<file path="src/rtl/conv_pkg.sv">
// Shared definitions for the 3x3 convolution scheduler.
//   state_t  : scheduler FSM states
//   TAP_N    : taps per 3x3 window
//   RC_W     : width of the row/column counters and out_row/out_col
//   out_h/w  : output feature-map size for a given input size and padding
package conv_pkg;

    typedef enum logic [2:0] {
        IDLE,
        WAITRDY,
        TAP,
        GAP,
        DONE
    } state_t;

    localparam int unsigned TAP_N = 9;
    localparam int unsigned RC_W  = 8;

    function automatic int unsigned out_h(input int unsigned img_h, input int unsigned pad);
        return img_h - 2 + 2 * pad;
    endfunction

    function automatic int unsigned out_w(input int unsigned img_w, input int unsigned pad);
        return img_w - 2 + 2 * pad;
    endfunction

endpackage

</file>
<file path="src/rtl/conv3x3_sched_if.sv">
// Handshake / bus bundle of the 3x3 convolution scheduler.
//   start, ofm_rdy            : control inputs to the scheduler
//   busy, done                : frame status
//   fm_rd_en, fm_addr         : feature-map SRAM read port
//   mac_vld, mac_pad, mac_tap : MAC tap strobes, aligned with SRAM read data
//   out_row, out_col          : coordinates of the window in the MAC phase
// Modports: master = scheduler side, slave = environment side.
interface conv3x3_sched_if
    import conv_pkg::*;
#(
    parameter int unsigned ADDR_W = 10
);

    logic              start;
    logic              ofm_rdy;
    logic              busy;
    logic              done;
    logic              fm_rd_en;
    logic [ADDR_W-1:0] fm_addr;
    logic              mac_vld;
    logic              mac_pad;
    logic [3:0]        mac_tap;
    logic [RC_W-1:0]   out_row;
    logic [RC_W-1:0]   out_col;

    modport master (
        input  start, ofm_rdy,
        output busy, done, fm_rd_en, fm_addr,
        output mac_vld, mac_pad, mac_tap, out_row, out_col
    );

    modport slave (
        output start, ofm_rdy,
        input  busy, done, fm_rd_en, fm_addr,
        input  mac_vld, mac_pad, mac_tap, out_row, out_col
    );

endinterface

</file>
<file path="src/rtl/conv3x3_tap_addr.sv">
// Combinational window-tap address generator.
//   row, col : output-pixel coordinates of the window
//   tap      : tap index 0..8 (dr = tap/3, dc = tap%3)
//   in_range : the tap lands inside the input feature map
//   addr     : SRAM word address r*IMG_W + c (only meaningful when in_range)
module conv3x3_tap_addr
    import conv_pkg::*;
#(
    parameter int unsigned IMG_W  = 28,
    parameter int unsigned IMG_H  = 28,
    parameter int unsigned PAD    = 1,
    parameter int unsigned ADDR_W = 10
) (
    input  logic [RC_W-1:0]   row,
    input  logic [RC_W-1:0]   col,
    input  logic [3:0]        tap,
    output logic              in_range,
    output logic [ADDR_W-1:0] addr
);

    logic [1:0]             dr;
    logic [1:0]             dc;
    logic signed [RC_W:0]   r;
    logic signed [RC_W:0]   c;

    always_comb begin
        dr = 2'(tap / 4'd3);
        dc = 2'(tap % 4'd3);
        // One extra bit so that coordinate -1 (top/left padding) shows up as negative.
        r = $signed({1'b0, row} + {{(RC_W-1){1'b0}}, dr} - (RC_W+1)'(PAD));
        c = $signed({1'b0, col} + {{(RC_W-1){1'b0}}, dc} - (RC_W+1)'(PAD));
        in_range = !r[RC_W] && (r[RC_W-1:0] < RC_W'(IMG_H)) &&
                   !c[RC_W] && (c[RC_W-1:0] < RC_W'(IMG_W));
        addr = ADDR_W'(r[RC_W-1:0]) * ADDR_W'(IMG_W) + ADDR_W'(c[RC_W-1:0]);
    end

endmodule

</file>
<file path="src/rtl/conv3x3_sched.sv">
// Sequencing controller for the 3x3 convolution datapath.
// Walks every output pixel of one channel in raster order, issuing the nine
// window-tap SRAM reads per pixel, then one gap cycle so the downstream tap
// counter sees mac_vld drop between windows. Stalls in WAITRDY while the
// result buffer is full.
//   clk, rst_n : clock, asynchronous active-low reset
//   bus        : conv3x3_sched_if.master (start/ofm_rdy in; status, SRAM
//                read port, MAC strobes and window coordinates out)
module conv3x3_sched
    import conv_pkg::*;
#(
    parameter int unsigned IMG_W  = 28,
    parameter int unsigned IMG_H  = 28,
    parameter int unsigned PAD    = 1,
    parameter int unsigned ADDR_W = 10
) (
    input  logic            clk,
    input  logic            rst_n,
    conv3x3_sched_if.master bus
);

    localparam int unsigned     OH       = out_h(IMG_H, PAD);
    localparam int unsigned     OW       = out_w(IMG_W, PAD);
    localparam logic [RC_W-1:0] ROW_LAST = RC_W'(OH - 1);
    localparam logic [RC_W-1:0] COL_LAST = RC_W'(OW - 1);
    localparam logic [3:0]      TAP_LAST = 4'(TAP_N - 1);

    state_t            state_q, state_d;
    logic [RC_W-1:0]   row_q, row_d;
    logic [RC_W-1:0]   col_q, col_d;
    logic [3:0]        tap_q, tap_d;

    logic              nxt_in_range;
    logic [ADDR_W-1:0] nxt_addr;

    logic              busy_q;
    logic              done_q;
    logic              rd_q;
    logic [ADDR_W-1:0] addr_q;
    logic              vld_q;
    logic              pad_q;
    logic [3:0]        mtap_q;
    logic [RC_W-1:0]   orow_q;
    logic [RC_W-1:0]   ocol_q;

    always_comb begin
        state_d = state_q;
        row_d   = row_q;
        col_d   = col_q;
        tap_d   = tap_q;
        case (state_q)
            IDLE: begin
                if (bus.start) begin
                    row_d = '0;
                    col_d = '0;
                    tap_d = '0;
                    // WAITRDY is skipped when ofm_rdy is already high, so tap 0
                    // issues in the cycle right after start.
                    state_d = bus.ofm_rdy ? TAP : WAITRDY;
                end
            end
            WAITRDY: begin
                if (bus.ofm_rdy) begin
                    state_d = TAP;
                    tap_d   = '0;
                end
            end
            TAP: begin
                if (tap_q == TAP_LAST) begin
                    state_d = GAP;
                end else begin
                    tap_d = tap_q + 4'd1;
                end
            end
            GAP: begin
                tap_d = '0;
                if (row_q == ROW_LAST && col_q == COL_LAST) begin
                    state_d = DONE;
                end else begin
                    if (col_q == COL_LAST) begin
                        col_d = '0;
                        row_d = row_q + RC_W'(1);
                    end else begin
                        col_d = col_q + RC_W'(1);
                    end
                    state_d = bus.ofm_rdy ? TAP : WAITRDY;
                end
            end
            DONE:    state_d = IDLE;
            default: state_d = IDLE;
        endcase
    end

    // Address of the tap issued next cycle, so the SRAM port can be registered.
    conv3x3_tap_addr #(
        .IMG_W  (IMG_W),
        .IMG_H  (IMG_H),
        .PAD    (PAD),
        .ADDR_W (ADDR_W)
    ) u_tap_addr (
        .row      (row_d),
        .col      (col_d),
        .tap      (tap_d),
        .in_range (nxt_in_range),
        .addr     (nxt_addr)
    );

    always_ff @(posedge clk or negedge rst_n) begin
        if (!rst_n) begin
            state_q <= IDLE;
            row_q   <= '0;
            col_q   <= '0;
            tap_q   <= '0;
            busy_q  <= 1'b0;
            done_q  <= 1'b0;
            rd_q    <= 1'b0;
            addr_q  <= '0;
            vld_q   <= 1'b0;
            pad_q   <= 1'b0;
            mtap_q  <= '0;
            orow_q  <= '0;
            ocol_q  <= '0;
        end else begin
            state_q <= state_d;
            row_q   <= row_d;
            col_q   <= col_d;
            tap_q   <= tap_d;
            busy_q  <= (state_d != IDLE);
            done_q  <= (state_d == DONE);
            rd_q    <= (state_d == TAP) && nxt_in_range;
            // Padding taps leave the address bus untouched.
            if ((state_d == TAP) && nxt_in_range) begin
                addr_q <= nxt_addr;
            end
            // MAC strobes trail the SRAM request by the one-cycle read latency.
            vld_q  <= (state_q == TAP);
            pad_q  <= (state_q == TAP) && !rd_q;
            mtap_q <= (state_q == TAP) ? tap_q : '0;
            if (state_q == TAP) begin
                orow_q <= row_q;
                ocol_q <= col_q;
            end
        end
    end

    assign bus.busy     = busy_q;
    assign bus.done     = done_q;
    assign bus.fm_rd_en = rd_q;
    assign bus.fm_addr  = addr_q;
    assign bus.mac_vld  = vld_q;
    assign bus.mac_pad  = pad_q;
    assign bus.mac_tap  = mtap_q;
    assign bus.out_row  = orow_q;
    assign bus.out_col  = ocol_q;

endmodule
</file>
<file path="src/flat_wrapper.sv">
// flat-port wrapper written by rule: the top's interface ports become plain ports
module conv3x3_sched_flat import conv_pkg::*;
#(
    parameter int unsigned IMG_W  = 28,
    parameter int unsigned IMG_H  = 28,
    parameter int unsigned PAD    = 1,
    parameter int unsigned ADDR_W = 10
)
  (clk, rst_n, bus_start, bus_ofm_rdy, bus_busy, bus_done, bus_fm_rd_en, bus_fm_addr, bus_mac_vld, bus_mac_pad, bus_mac_tap, bus_out_row, bus_out_col);
  conv3x3_sched_if #(.ADDR_W(ADDR_W)) bus_i ();
  input  logic clk;
  input  logic rst_n;
  input wire logic [$bits(bus_i.start)-1:0] bus_start;
  input wire logic [$bits(bus_i.ofm_rdy)-1:0] bus_ofm_rdy;
  output wire logic [$bits(bus_i.busy)-1:0] bus_busy;
  output wire logic [$bits(bus_i.done)-1:0] bus_done;
  output wire logic [$bits(bus_i.fm_rd_en)-1:0] bus_fm_rd_en;
  output wire logic [$bits(bus_i.fm_addr)-1:0] bus_fm_addr;
  output wire logic [$bits(bus_i.mac_vld)-1:0] bus_mac_vld;
  output wire logic [$bits(bus_i.mac_pad)-1:0] bus_mac_pad;
  output wire logic [$bits(bus_i.mac_tap)-1:0] bus_mac_tap;
  output wire logic [$bits(bus_i.out_row)-1:0] bus_out_row;
  output wire logic [$bits(bus_i.out_col)-1:0] bus_out_col;
  assign bus_i.start = bus_start;
  assign bus_i.ofm_rdy = bus_ofm_rdy;
  assign bus_busy = bus_i.busy;
  assign bus_done = bus_i.done;
  assign bus_fm_rd_en = bus_i.fm_rd_en;
  assign bus_fm_addr = bus_i.fm_addr;
  assign bus_mac_vld = bus_i.mac_vld;
  assign bus_mac_pad = bus_i.mac_pad;
  assign bus_mac_tap = bus_i.mac_tap;
  assign bus_out_row = bus_i.out_row;
  assign bus_out_col = bus_i.out_col;
  conv3x3_sched #(.IMG_W(IMG_W), .IMG_H(IMG_H), .PAD(PAD), .ADDR_W(ADDR_W)) u_core (.clk(clk), .rst_n(rst_n), .bus(bus_i));
endmodule
</file>
<file path="config.mk">
export PLATFORM = ihp-sg13g2
export DESIGN_NAME = conv3x3_sched_flat
export DESIGN_NICKNAME = d
export VERILOG_FILES = /design/src/rtl/conv_pkg.sv /design/src/rtl/conv3x3_sched_if.sv /design/src/rtl/conv3x3_tap_addr.sv /design/src/rtl/conv3x3_sched.sv /design/src/flat_wrapper.sv
export SDC_FILE = /design/constraint.sdc
export NUM_CORES = 1
export LEC_CHECK = 0
export ABC_AREA = 0
export ABC_CLOCK_PERIOD_IN_PS = 3600
export BUFFER_PORTS_ARGS = -buffer_cell sg13g2_buf_2
export CAP_MARGIN = 25
export CELL_PAD_IN_SITES_DETAIL_PLACEMENT = 0
export CELL_PAD_IN_SITES_GLOBAL_PLACEMENT = 1
export CORE_UTILIZATION = 23
export CTS_CLUSTER_DIAMETER = 100
export DETAILED_ROUTE_END_ITERATION = 10
export PLACE_DENSITY = 0.48
export SKIP_LAST_GASP = 1
export SLEW_MARGIN = 20
export SYNTH_ARGS = -nofsm -noshare
export SYNTH_HDL_FRONTEND = slang
export SYNTH_HIERARCHICAL = 1
export SYNTH_SLANG_ARGS = --single-unit
</file>
<file path="constraint.sdc">
create_clock -name clk -period 3.6 [get_ports clk]
set_clock_uncertainty 0.15 [all_clocks]
set_input_delay 0.72 -clock clk [delete_from_list [all_inputs] [get_ports clk]]
set_output_delay 0.72 -clock clk [all_outputs]
set_load 0.1 [all_outputs]
</file>
==> run metrics, run 1 <==
outcome=finished with violations; failing checks=fanout limit; Sw Pwr=2.28 mW; number of rows created at floorplan=50; kind of start point of the critical path=input pin; worst hold path class=register to register; sequential share of power=0.194; leakage power=1630 nW; Crit-path slowest cell=a221oi_1; primary flip-flop cell chosen by synthesis mapping=dfrbpq_1; fraction of final layout cells sized beyond drive strength 1=0.155; DR vias=4774; highest clock rate=290 MHz; logic depth of the worst setup path including buffers=23; count of final hold-check violations=0; Yosys Warn Count=5; largest voltage drop on the vdd net=about 9000 uV; Pre-antenna DRT Iters=4; number of global-route vias before repair=4905; Starting DRT DRC Count=216; most frequent cells in the layout=172 x buf_1, 58 x buf_2, 54 x dfrbpq_1, 48 x o21ai_1, 47 x nor2_1; R2R cell count=21; CTS hold repair buffers=0; most frequent cell on the critical path=a21oi_1; CTS buffer count=17; clock period minus worst slack=3.45 ns; most common library cell in the layout ignoring fill and taps=buf_1; sum of Metal3 wire segment lengths after detailed routing=8.23 mm; CP endpoint kind=register; largest net degree at the start of global routing=17; clk sink count=57; Port-buffer cells=38; drt via density=5.94; Ant. Diodes=0; setup violators final=0; DR DRC count=0; share of synthesized area occupied by flip-flops and latches=0.333; synthesized area=8390 um^2; final max-slew violation count=0; share of the clock period used by the worst path=0.958; DRT antenna net count=0; worst hold slack=0.101 ns; Combinational Power Share=0.642; Area growth syn-to-layout=27.8%; switching power as a share of total power=0.408; clock latency on the worst-skew pair=0.29 ns; synthesis-stage register bit count=57; CP Max Fanout=8; transition time at the pin with the least slew margin=0.284 ns; share of power burned in the clock network=0.164; post-detailed-routing wire length=19.7 mm; number of buffers and inverters on the critical path=8; average detailed-routed wire length per instance=24.5 um; post-synthesis net count=578; clock transition at the registers of the reported paths=approximately 0.030 ns; arrival time at the worst endpoint=between 3 and 4 ns; final std cells w/o fill=roughly 800; max capacitance violation total=0; total global routing track utilization=0.0516; Max-slew headroom=0.887; Die Ht=226 um; core occupancy in the finished layout=0.298; Clock H-tree levels=4; antenna violations before repair=0; family of cells with the greatest summed delay on the critical path=compound AO/OA/AOI/OAI gates; Placer Congestion=0.436; Metal2 layer wirelength in the final routing=roughly 11 mm; data required time at the worst endpoint=3.63 ns; number of tapcells=0; cells along the critical path=buf_2 > a21oi_1 > a21o_2 > o21ai_1 > o21ai_1 > buf_8 > buf_8 > nand2b_2 > mux2_1 > a22oi_1 > buf_4 > buf_1 > and2_1 > a21oi_1 > nor4_1 > and4_1 > inv_1 > a21oi_1 > nand2b_1 > a221oi_1 > buf_1 > buf_4 > mux2_2; critical setup path kind=input pin to register; count of nets after finishing=803; mean area per synthesized cell=about 15 um^2; number of unique standard cell types used by synthesis=between 40 and 50; DIE AREA=approximately 51000 um^2; wire length of the first global-routing pass=30.8 mm; post-route setup TNS=0 ns; gate count after technology mapping=between 500 and 600; Metal4 Routed Length=about 550 um; delay of the slowest critical-path stage=0.21 ns; gr ovfl total=0; number of top-level pins=39; Bufs on Longest Clock Path=2; Internal Dissipation=3.31 mW; clock tree from TritonCTS=built; overall die width=around 230 um; Core Region=36000 um^2; PwrDens=521 nW/um^2; count of cells along the worst hold path=1; master cell of the clock root buffer=buf_8; max-fanout violation count=1; HPWL reported at the end of detailed placement=16.3 mm; instance count after placement with tap cells included=756; Initial Util=0.233
-- layer usage --
| layer | GRT usage | share of wire | vias to the layer above |
|---|---|---|---|
| Metal2 | 0.135 | 0.55 | 2194 |
| Metal4 | 0.00112 | 0.028 | 0 |
| Metal1 | - | - | 2512 |
| Metal3 | 0.0767 | 0.42 | 68 |
| Metal5 | 0 | 0 | - |
-- worst paths after layout --
kind                                startpoint               endpoint  slack [ns]
min in group asynchronous                rst_n  u_core/bus.fm_addr[2]        0.50
max in group asynchronous                rst_n  u_core/bus.out_row[1]        2.12
setup / recovery                   bus_ofm_rdy  u_core/bus.fm_addr[9]        0.15
setup reg to reg               u_core/col_q[2]  u_core/bus.fm_addr[9]        0.16
hold / removal             u_core/bus.fm_rd_en     u_core/bus.mac_pad        0.10
hold reg to reg            u_core/bus.fm_rd_en     u_core/bus.mac_pad        0.10
-- metrics by stage --
stage,total power [mW],setup WS [ns],instance area (um^2)
after floorplan,3.60,0.00537,8390
final,5.58,0.151,10700
after detailed placement,4.57,-0.209,9670
after CTS,5.50,0.0908,10500
after global routing,6.02,-0.0168,10700
after global placement,4.55,-0.196,9670
-- final cells by class --
type                       instances  area [um^2]
inverter                          30          169
clock inverter                     7         38.1
fill                            2476        25300
timing repair buffer             246         2080
clock buffer                      17          749
multi-input combinational        447         4890
sequential                        57         2800
-- worst reg2reg max path: cells and delay by family, from the launching register on --
family	cells	stage delay, ns
simple gates	11	1.92
compound gates	3	0.30
mux	1	0.14
flops	1	0.20
buf+inv	4	0.40
xor+xnor	2	0.22
-- synth_stat cells (all sizes together) (7+ instances only) --
master	instances	share of area
nor2b	18	0.021
or2	10	0.011
nor2	49	0.043
buf	40	0.070
nand3b	8	0.012
nand2b	16	0.019
and2	21	0.023
inv	30	0.020
a22oi	13	0.017
nand3	24	0.026
xnor2	36	0.062
or4	8	0.014
nor4	11	0.017
a21oi	35	0.039
dfrbpq	57	0.33
nand4	11	0.014
o21ai	48	0.052
and4	8	0.014
mux2	34	0.074
nor3	21	0.024
xor2	7	0.012
a21o	13	0.020
a221oi	12	0.021
nand2	37	0.032
-- flip-flops by register name, summed over array words and instances (netlist names) --
| register | flops |
|---|---|
| u_core/bus.out_row | 8 |
| u_core/bus.fm_addr | 10 |
| u_core/bus.done | 1 |
| u_core/bus.mac_vld | 1 |
| u_core/state_q | 2 |
| u_core/bus.out_col | 8 |
| u_core/tap_q | 4 |
| u_core/row_q | 8 |
| u_core/bus.busy | 1 |
| u_core/bus.mac_tap | 4 |
| u_core/col_q | 8 |
| u_core/bus.mac_pad | 1 |
| u_core/bus.fm_rd_en | 1 |
-- power groups by stage --
stage               Clock, mW  Sequential, mW  Combinational, mW
global placement            0            1.09               3.46
finish                  0.917            1.08               3.59
CTS                     0.930            1.08               3.49
global route            0.964            1.09               3.96
detailed placement          0            1.09               3.48
floorplan                   0            1.35               2.26
-- cells by family after synthesis --
kind of cell | share of synthesized area
flops | 0.333
mux | 0.0740
buf+inv | 0.0902
compound gates | 0.148
xor+xnor | 0.0744
simple gates | 0.281
-- what timing repair did --
item	4_1_cts	5_1_grt
setup buffers	0	24
endpoints found under the hold margin	0	0
resized for setup	0	20
setup endpoints to repair	0	11
(Power assumes the default switching activity.)
==> inputs of run 2 (changes only) <==
- CORE_ASPECT_RATIO: unset -> 1.25
- RECOVER_POWER: unset -> 100
==> run 2 against run 1 <==
The flow still finishes with violations (fanout limit). Flip-flop and latch count unchanged. Power increased by 2.2%. Hold slack got worse by 0.00098 ns. Routed wire length increased by 1.8%. Die area increased by 0.16%. Setup slack improved by 0.021 ns. Sequential power about the same. Sequential share of layout area decreased by 0.87 points. Cell area increased by 3.5%.
==> run metrics, run 2 (synthesis gave the netlist of run 1 again) <==
outcome=finished with violations; failing checks=fanout limit; CP endpoint kind=register; worst hold path class=register to register; setup violators final=0; PwrDens=515 nW/um^2; DR DRC count=0; count of nets after finishing=830; share of the clock period used by the worst path=0.952; Core Region=36100 um^2; data required time at the worst endpoint=3.63 ns; Initial Util=0.233; CP Max Fanout=8; delay of the slowest critical-path stage=0.21 ns; share of power burned in the clock network=0.166; Die Ht=249 um; clock latency on the worst-skew pair=0.29 ns; master cell of the clock root buffer=buf_8; post-route setup TNS=0 ns; average detailed-routed wire length per instance=23.9 um; switching power as a share of total power=0.404; Placer Congestion=0.437; final cell area excluding filler cells=between 10000 and 15000 um^2; DR vias=4880; instance count after placement with tap cells included=about 770; Clock H-tree levels=4; wire length of the first global-routing pass=31.5 mm; fraction of final layout cells sized beyond drive strength 1=0.172; Pre-antenna DRT Iters=5; overall die width=between 200 and 250 um; max-fanout violation count=1; Internal Dissipation=3.40 mW; leakage power=1610 nW; antenna violations before repair=0; number of tapcells=0; critical setup path kind=input pin to register; CTS hold repair buffers=0; post-detailed-routing wire length=around 20 mm; number of global-route vias before repair=just under 5000; number of rows created at floorplan=56; Metal2 layer wirelength in the final routing=11.8 mm; clock transition at the registers of the reported paths=0.03 ns; Metal4 Routed Length=between 500 and 600 um; final std cells w/o fill=839; sequential share of power=0.189; drt via density=5.82; gr ovfl total=0; transition time at the pin with the least slew margin=0.288 ns; count of final hold-check violations=0; arrival time at the worst endpoint=3.45 ns; Combinational Power Share=0.645; Fill cells=2481; Port-buffer cells=38; DRT antenna net count=0; most common library cell in the layout ignoring fill and taps=buf_1; clock period minus worst slack=3.43 ns; cells along the critical path=buf_2 > a21oi_2 > a21o_2 > o21ai_1 > o21ai_1 > buf_8 > nor2b_2 > buf_1 > mux2_1 > a221oi_1 > nand3b_1 > buf_4 > buf_2 > and4_1 > nor2_1 > xor2_1 > and4_1 > and4_1 > o21ai_1 > a221oi_1 > buf_4 > mux2_2; Max-slew headroom=0.885; number of top-level pins=39; total global routing track utilization=0.0534; highest clock rate=292 MHz; max capacitance violation total=0; number of flip-flops under the largest register name=10; DIE AREA=51100 um^2; HPWL reported at the end of detailed placement=approximately 16 mm; Bufs on Longest Clock Path=2; CTS buffer count=17; Area growth syn-to-layout=32.2%; Sw Pwr=2.31 mW; largest voltage drop on the vdd net=approximately 26000 uV; largest net degree at the start of global routing=17; kind of start point of the critical path=input pin; most frequent cells in the layout=199 x buf_1, 63 x buf_2, 54 x dfrbpq_1, 48 x o21ai_1, 46 x nor2_1; Starting DRT DRC Count=~300; Ant. Diodes=0; clock tree from TritonCTS=built; cell area reported after detailed placement=9740 um^2; core occupancy in the finished layout=0.307; clk sink count=57; sum of Metal3 wire segment lengths after detailed routing=7.64 mm; Crit-path slowest cell=and4_1; final max-slew violation count=0
[run 2: area by class of cell]
cell class                 count  area [um^2]  share of cell area
multi-input combinational    447         4940               0.446
sequential                    57         2800               0.252
timing repair buffer         273         2330               0.210
clock buffer                  25          807              0.0728
inverter                      30          171              0.0154
clock inverter                 7         38.1             0.00344
[run 2: final timing paths]
check / startpoint / endpoint / slack [ns] / depth (start not counted)
worst max-delay path: bus_ofm_rdy / u_core/bus.fm_addr[9] / 0.17 / 22
worst min-delay path: u_core/bus.fm_rd_en / u_core/bus.mac_pad / 0.10 / 1
worst max register to register: u_core/col_q[2] / u_core/bus.fm_addr[9] / 0.25 / 28
worst min register to register: u_core/bus.fm_rd_en / u_core/bus.mac_pad / 0.10 / 1
max in group asynchronous: rst_n / u_core/row_q[2] / 2.16 / 3
min in group asynchronous: rst_n / u_core/bus.fm_addr[1] / 0.53 / 1
[run 2: per-layer routing]
layer | global-route usage | vias up | share of wire
Metal4 | 0.000604 | 0 | 0.029
Metal3 | 0.0733 | 87 | 0.38
Metal2 | 0.147 | 2210 | 0.59
Metal5 | 0 | - | 0
Metal1 | - | 2583 | -
[run 2: power groups by stage]
| stage | clock (mW) | sequential [mW] | combinational [mW] |
|---|---|---|---|
| after floorplan | 0 | 1.35 | 2.26 |
| after global placement | 0 | 1.09 | 3.46 |
| after detailed placement | 0 | 1.09 | 3.48 |
| after CTS | 0.963 | 1.08 | 3.49 |
| after global routing | 0.997 | 1.09 | 4.10 |
| final | 0.946 | 1.08 | 3.68 |
[run 2: critical path, delay by kind of cell]
kind / cells / cell delay (ns)
mux: 2 / 0.30
compound gates: 7 / 0.84
buf+inv: 6 / 0.63
xor+xnor: 1 / 0.15
simple gates: 6 / 0.80
[run 2: what timing repair did]
item                                    4_1_cts  5_1_grt
pin swaps                                     0       43
gates resized for setup                       0       38
endpoints found under the setup margin        4       11
setup buffers                                 2       39
[run 2: metrics by stage]
stage	power [mW]	worst slack, ns	hold WS, ns
global placement	4.55	-0.295	0.0926
floorplan	3.60	0.00537	0.143
CTS	5.54	0.00837	0.105
finish	5.71	0.173	0.100
global route	6.19	-0.0221	0.119
detailed placement	4.56	-0.307	0.100
==> inputs of run 3 (changes only) <==
- CORE_UTILIZATION: 23 -> 44
- PLACE_DENSITY: 0.48 -> 0.81
==> run 3 against run 2 <==
Register-to-register slack got worse by 0.07 ns. Flip-flop and latch count unchanged. Cell count decreased by 3.1%. The run still ends with fanout limit unresolved.
==> run metrics, run 3 (synthesis gave the netlist of run 1 again) <==
outcome=finished with violations; failing checks=fanout limit; number of tapcells=0; number of global-route vias before repair=~4500; sum of Metal3 wire segment lengths after detailed routing=6.33 mm; worst hold path class=register to register; clock latency on the worst-skew pair=around 0.29 ns; average detailed-routed wire length per instance=21.8 um; post-route setup TNS=0 ns; drt via density=6.12; largest voltage drop on the vdd net=11100 uV; share of power burned in the clock network=0.166; clock transition at the registers of the reported paths=0.03 ns; HPWL reported at the end of detailed placement=between 10 and 15 mm; Fill cells=slightly below 1000; Pre-antenna DRT Iters=4; most common library cell in the layout ignoring fill and taps=buf_1; arrival time at the worst endpoint=approximately 3.5 ns; Area growth syn-to-layout=29.7%; count of cells along the worst hold path=1; overall die width=158 um; Internal Dissipation=3.38 mW; most frequent cells in the layout=181 x buf_1, 58 x buf_2, 53 x dfrbpq_1, 48 x o21ai_1, 46 x nor2_1; data required time at the worst endpoint=3.62 ns; share of the clock period used by the worst path=0.964; fraction of final layout cells sized beyond drive strength 1=0.156; CP Max Fanout=7; Metal4 Routed Length=1.12 mm; Metal2 layer wirelength in the final routing=10.2 mm; Combinational Power Share=0.640; clock tree from TritonCTS=built; Die Ht=189 um; sequential share of power=0.194; master cell of the clock root buffer=buf_8; critical setup path kind=input pin to register; core occupancy in the finished layout=0.585; Core Region=about 19000 um^2; CP endpoint kind=register; final max-slew violation count=0; worst reg2reg path endpoint=u_core/bus.fm_addr[9]; PwrDens=slightly above 500 nW/um^2; Starting DRT DRC Count=383; switching power as a share of total power=0.399; highest clock rate=288 MHz; leakage power=around 560 nW; post-route total power=5.62 mW; count of final hold-check violations=0; R2R cell count=20; number of flip-flops under the largest register name=10; Placer Congestion=0.490; number of rows created at floorplan=40; gr ovfl total=0; final std cells w/o fill=813; Ant. Diodes=0; max-fanout violation count=1; Port-buffer cells=38; DIE AREA=30000 um^2; Initial Util=0.451; Sw Pwr=2.24 mW; total global routing track utilization=0.0773; Clock H-tree levels=4; Bufs on Longest Clock Path=2; largest net degree at the start of global routing=17; Max-slew headroom=0.864; DR vias=4978; combined area of the multi-input logic cells=4900 um^2; kind of start point of the critical path=input pin; number of top-level pins=39; area used by sequential logic in the layout=2800 um^2; wire length of the first global-routing pass=27.9 mm; setup slack of the worst register-to-register path=between 0.15 and 0.2 ns; setup violators final=0; clk sink count=57; endpoint of the worst hold-timing path=u_core/bus.mac_pad; clock period minus worst slack=roughly 3.5 ns; DR DRC count=0; instance count after placement with tap cells included=between 700 and 800; antenna violations before repair=0; Worst Min Path Start=u_core/bus.fm_rd_en; DRT antenna net count=0; CTS buffer count=17; count of nets after finishing=~800; RSZ-0062 raised after global routing=true; transition time at the pin with the least slew margin=~0.34 ns; post-detailed-routing wire length=17.7 mm; R2R Path Start=u_core/state_q[1]; max capacitance violation total=0
-- run 3: cell types whose count changed in the layout (fill, tap and decap cells not counted), sizes merged --
cell,delta
buf,-26
-- run 3: per-layer routing --
layer / track usage / vias to the layer above / part of all wire
Metal1: - / 2522 / -
Metal2: 0.226 / 2255 / 0.58
Metal3: 0.0964 / 196 / 0.36
Metal4: 0.00469 / 5 / 0.063
Metal5: 0 / - / 0.0022
-- run 3: worst max-delay path by stage --
stage | from | end | slack [ns] | cells after the start
CTS | bus_ofm_rdy | u_core/bus.fm_addr[9] | 0.03 | 22
finish | bus_ofm_rdy | u_core/bus.fm_addr[9] | 0.13 | 22
floorplan | bus_start | u_core/bus.fm_addr[0] | 0.005 | 21
global route | u_core/state_q[1] | u_core/bus.fm_addr[9] | -0.06 | 23
detailed placement | bus_ofm_rdy | u_core/bus.fm_addr[9] | -0.27 | 22
global placement | bus_ofm_rdy | u_core/bus.fm_addr[9] | -0.16 | 22
-- run 3: power groups by stage --
stage	clock network, mW	logic (mW)	registers, mW
5_1_grt	0.975	3.94	1.10
4_1_cts	0.946	3.31	1.09
3_5_place_dp	0	3.30	1.09
2_1_floorplan	0	2.26	1.35
3_3_place_gp	0	3.21	1.09
6_report	0.934	3.60	1.09
-- run 3: layout make-up --
class                           count  share of cell area
Sequential cell                    57               0.257
Clock inverter                      7             0.00350
Clock buffer                       25              0.0742
Multi-Input combinational cell    447               0.451
Inverter                           30              0.0155
Timing Repair Buffer              247               0.198
-- run 3: timing repair --
item	in CTS	in global routing
setup buffers	0	41
resized for setup	1	31
hold buffers	0	0
pin swaps	0	28
setup endpoints to repair	1	11
-- run 3: metrics by stage --
step                      setup WS [ns]  hold WS [ns]  area, um^2
final                             0.130        0.0995       10900
after global routing            -0.0605         0.116       10900
after CTS                        0.0325         0.106       10400
after detailed placement         -0.267        0.0959        9520
after global placement           -0.164        0.0956        9520
after floorplan                 0.00537         0.143        8390
-- run 3: worst max-delay path, cell delays in order --
cell	delay, ns
buf_2	0.06
a21oi_1	0.07
a21o_1	0.15
buf_1	0.09
a21oi_2	0.04
a21oi_2	0.10
buf_8	0.10
buf_1	0.08
nor2b_2	0.04
mux2_1	0.12
a221oi_1	0.19
nand3b_1	0.21
buf_1	0.11
nor3_1	0.14
mux2_1	0.14
xnor2_1	0.10
and4_1	0.22
and4_1	0.17
o21ai_1	0.05
a221oi_1	0.21
buf_4	0.19
mux2_2	0.19
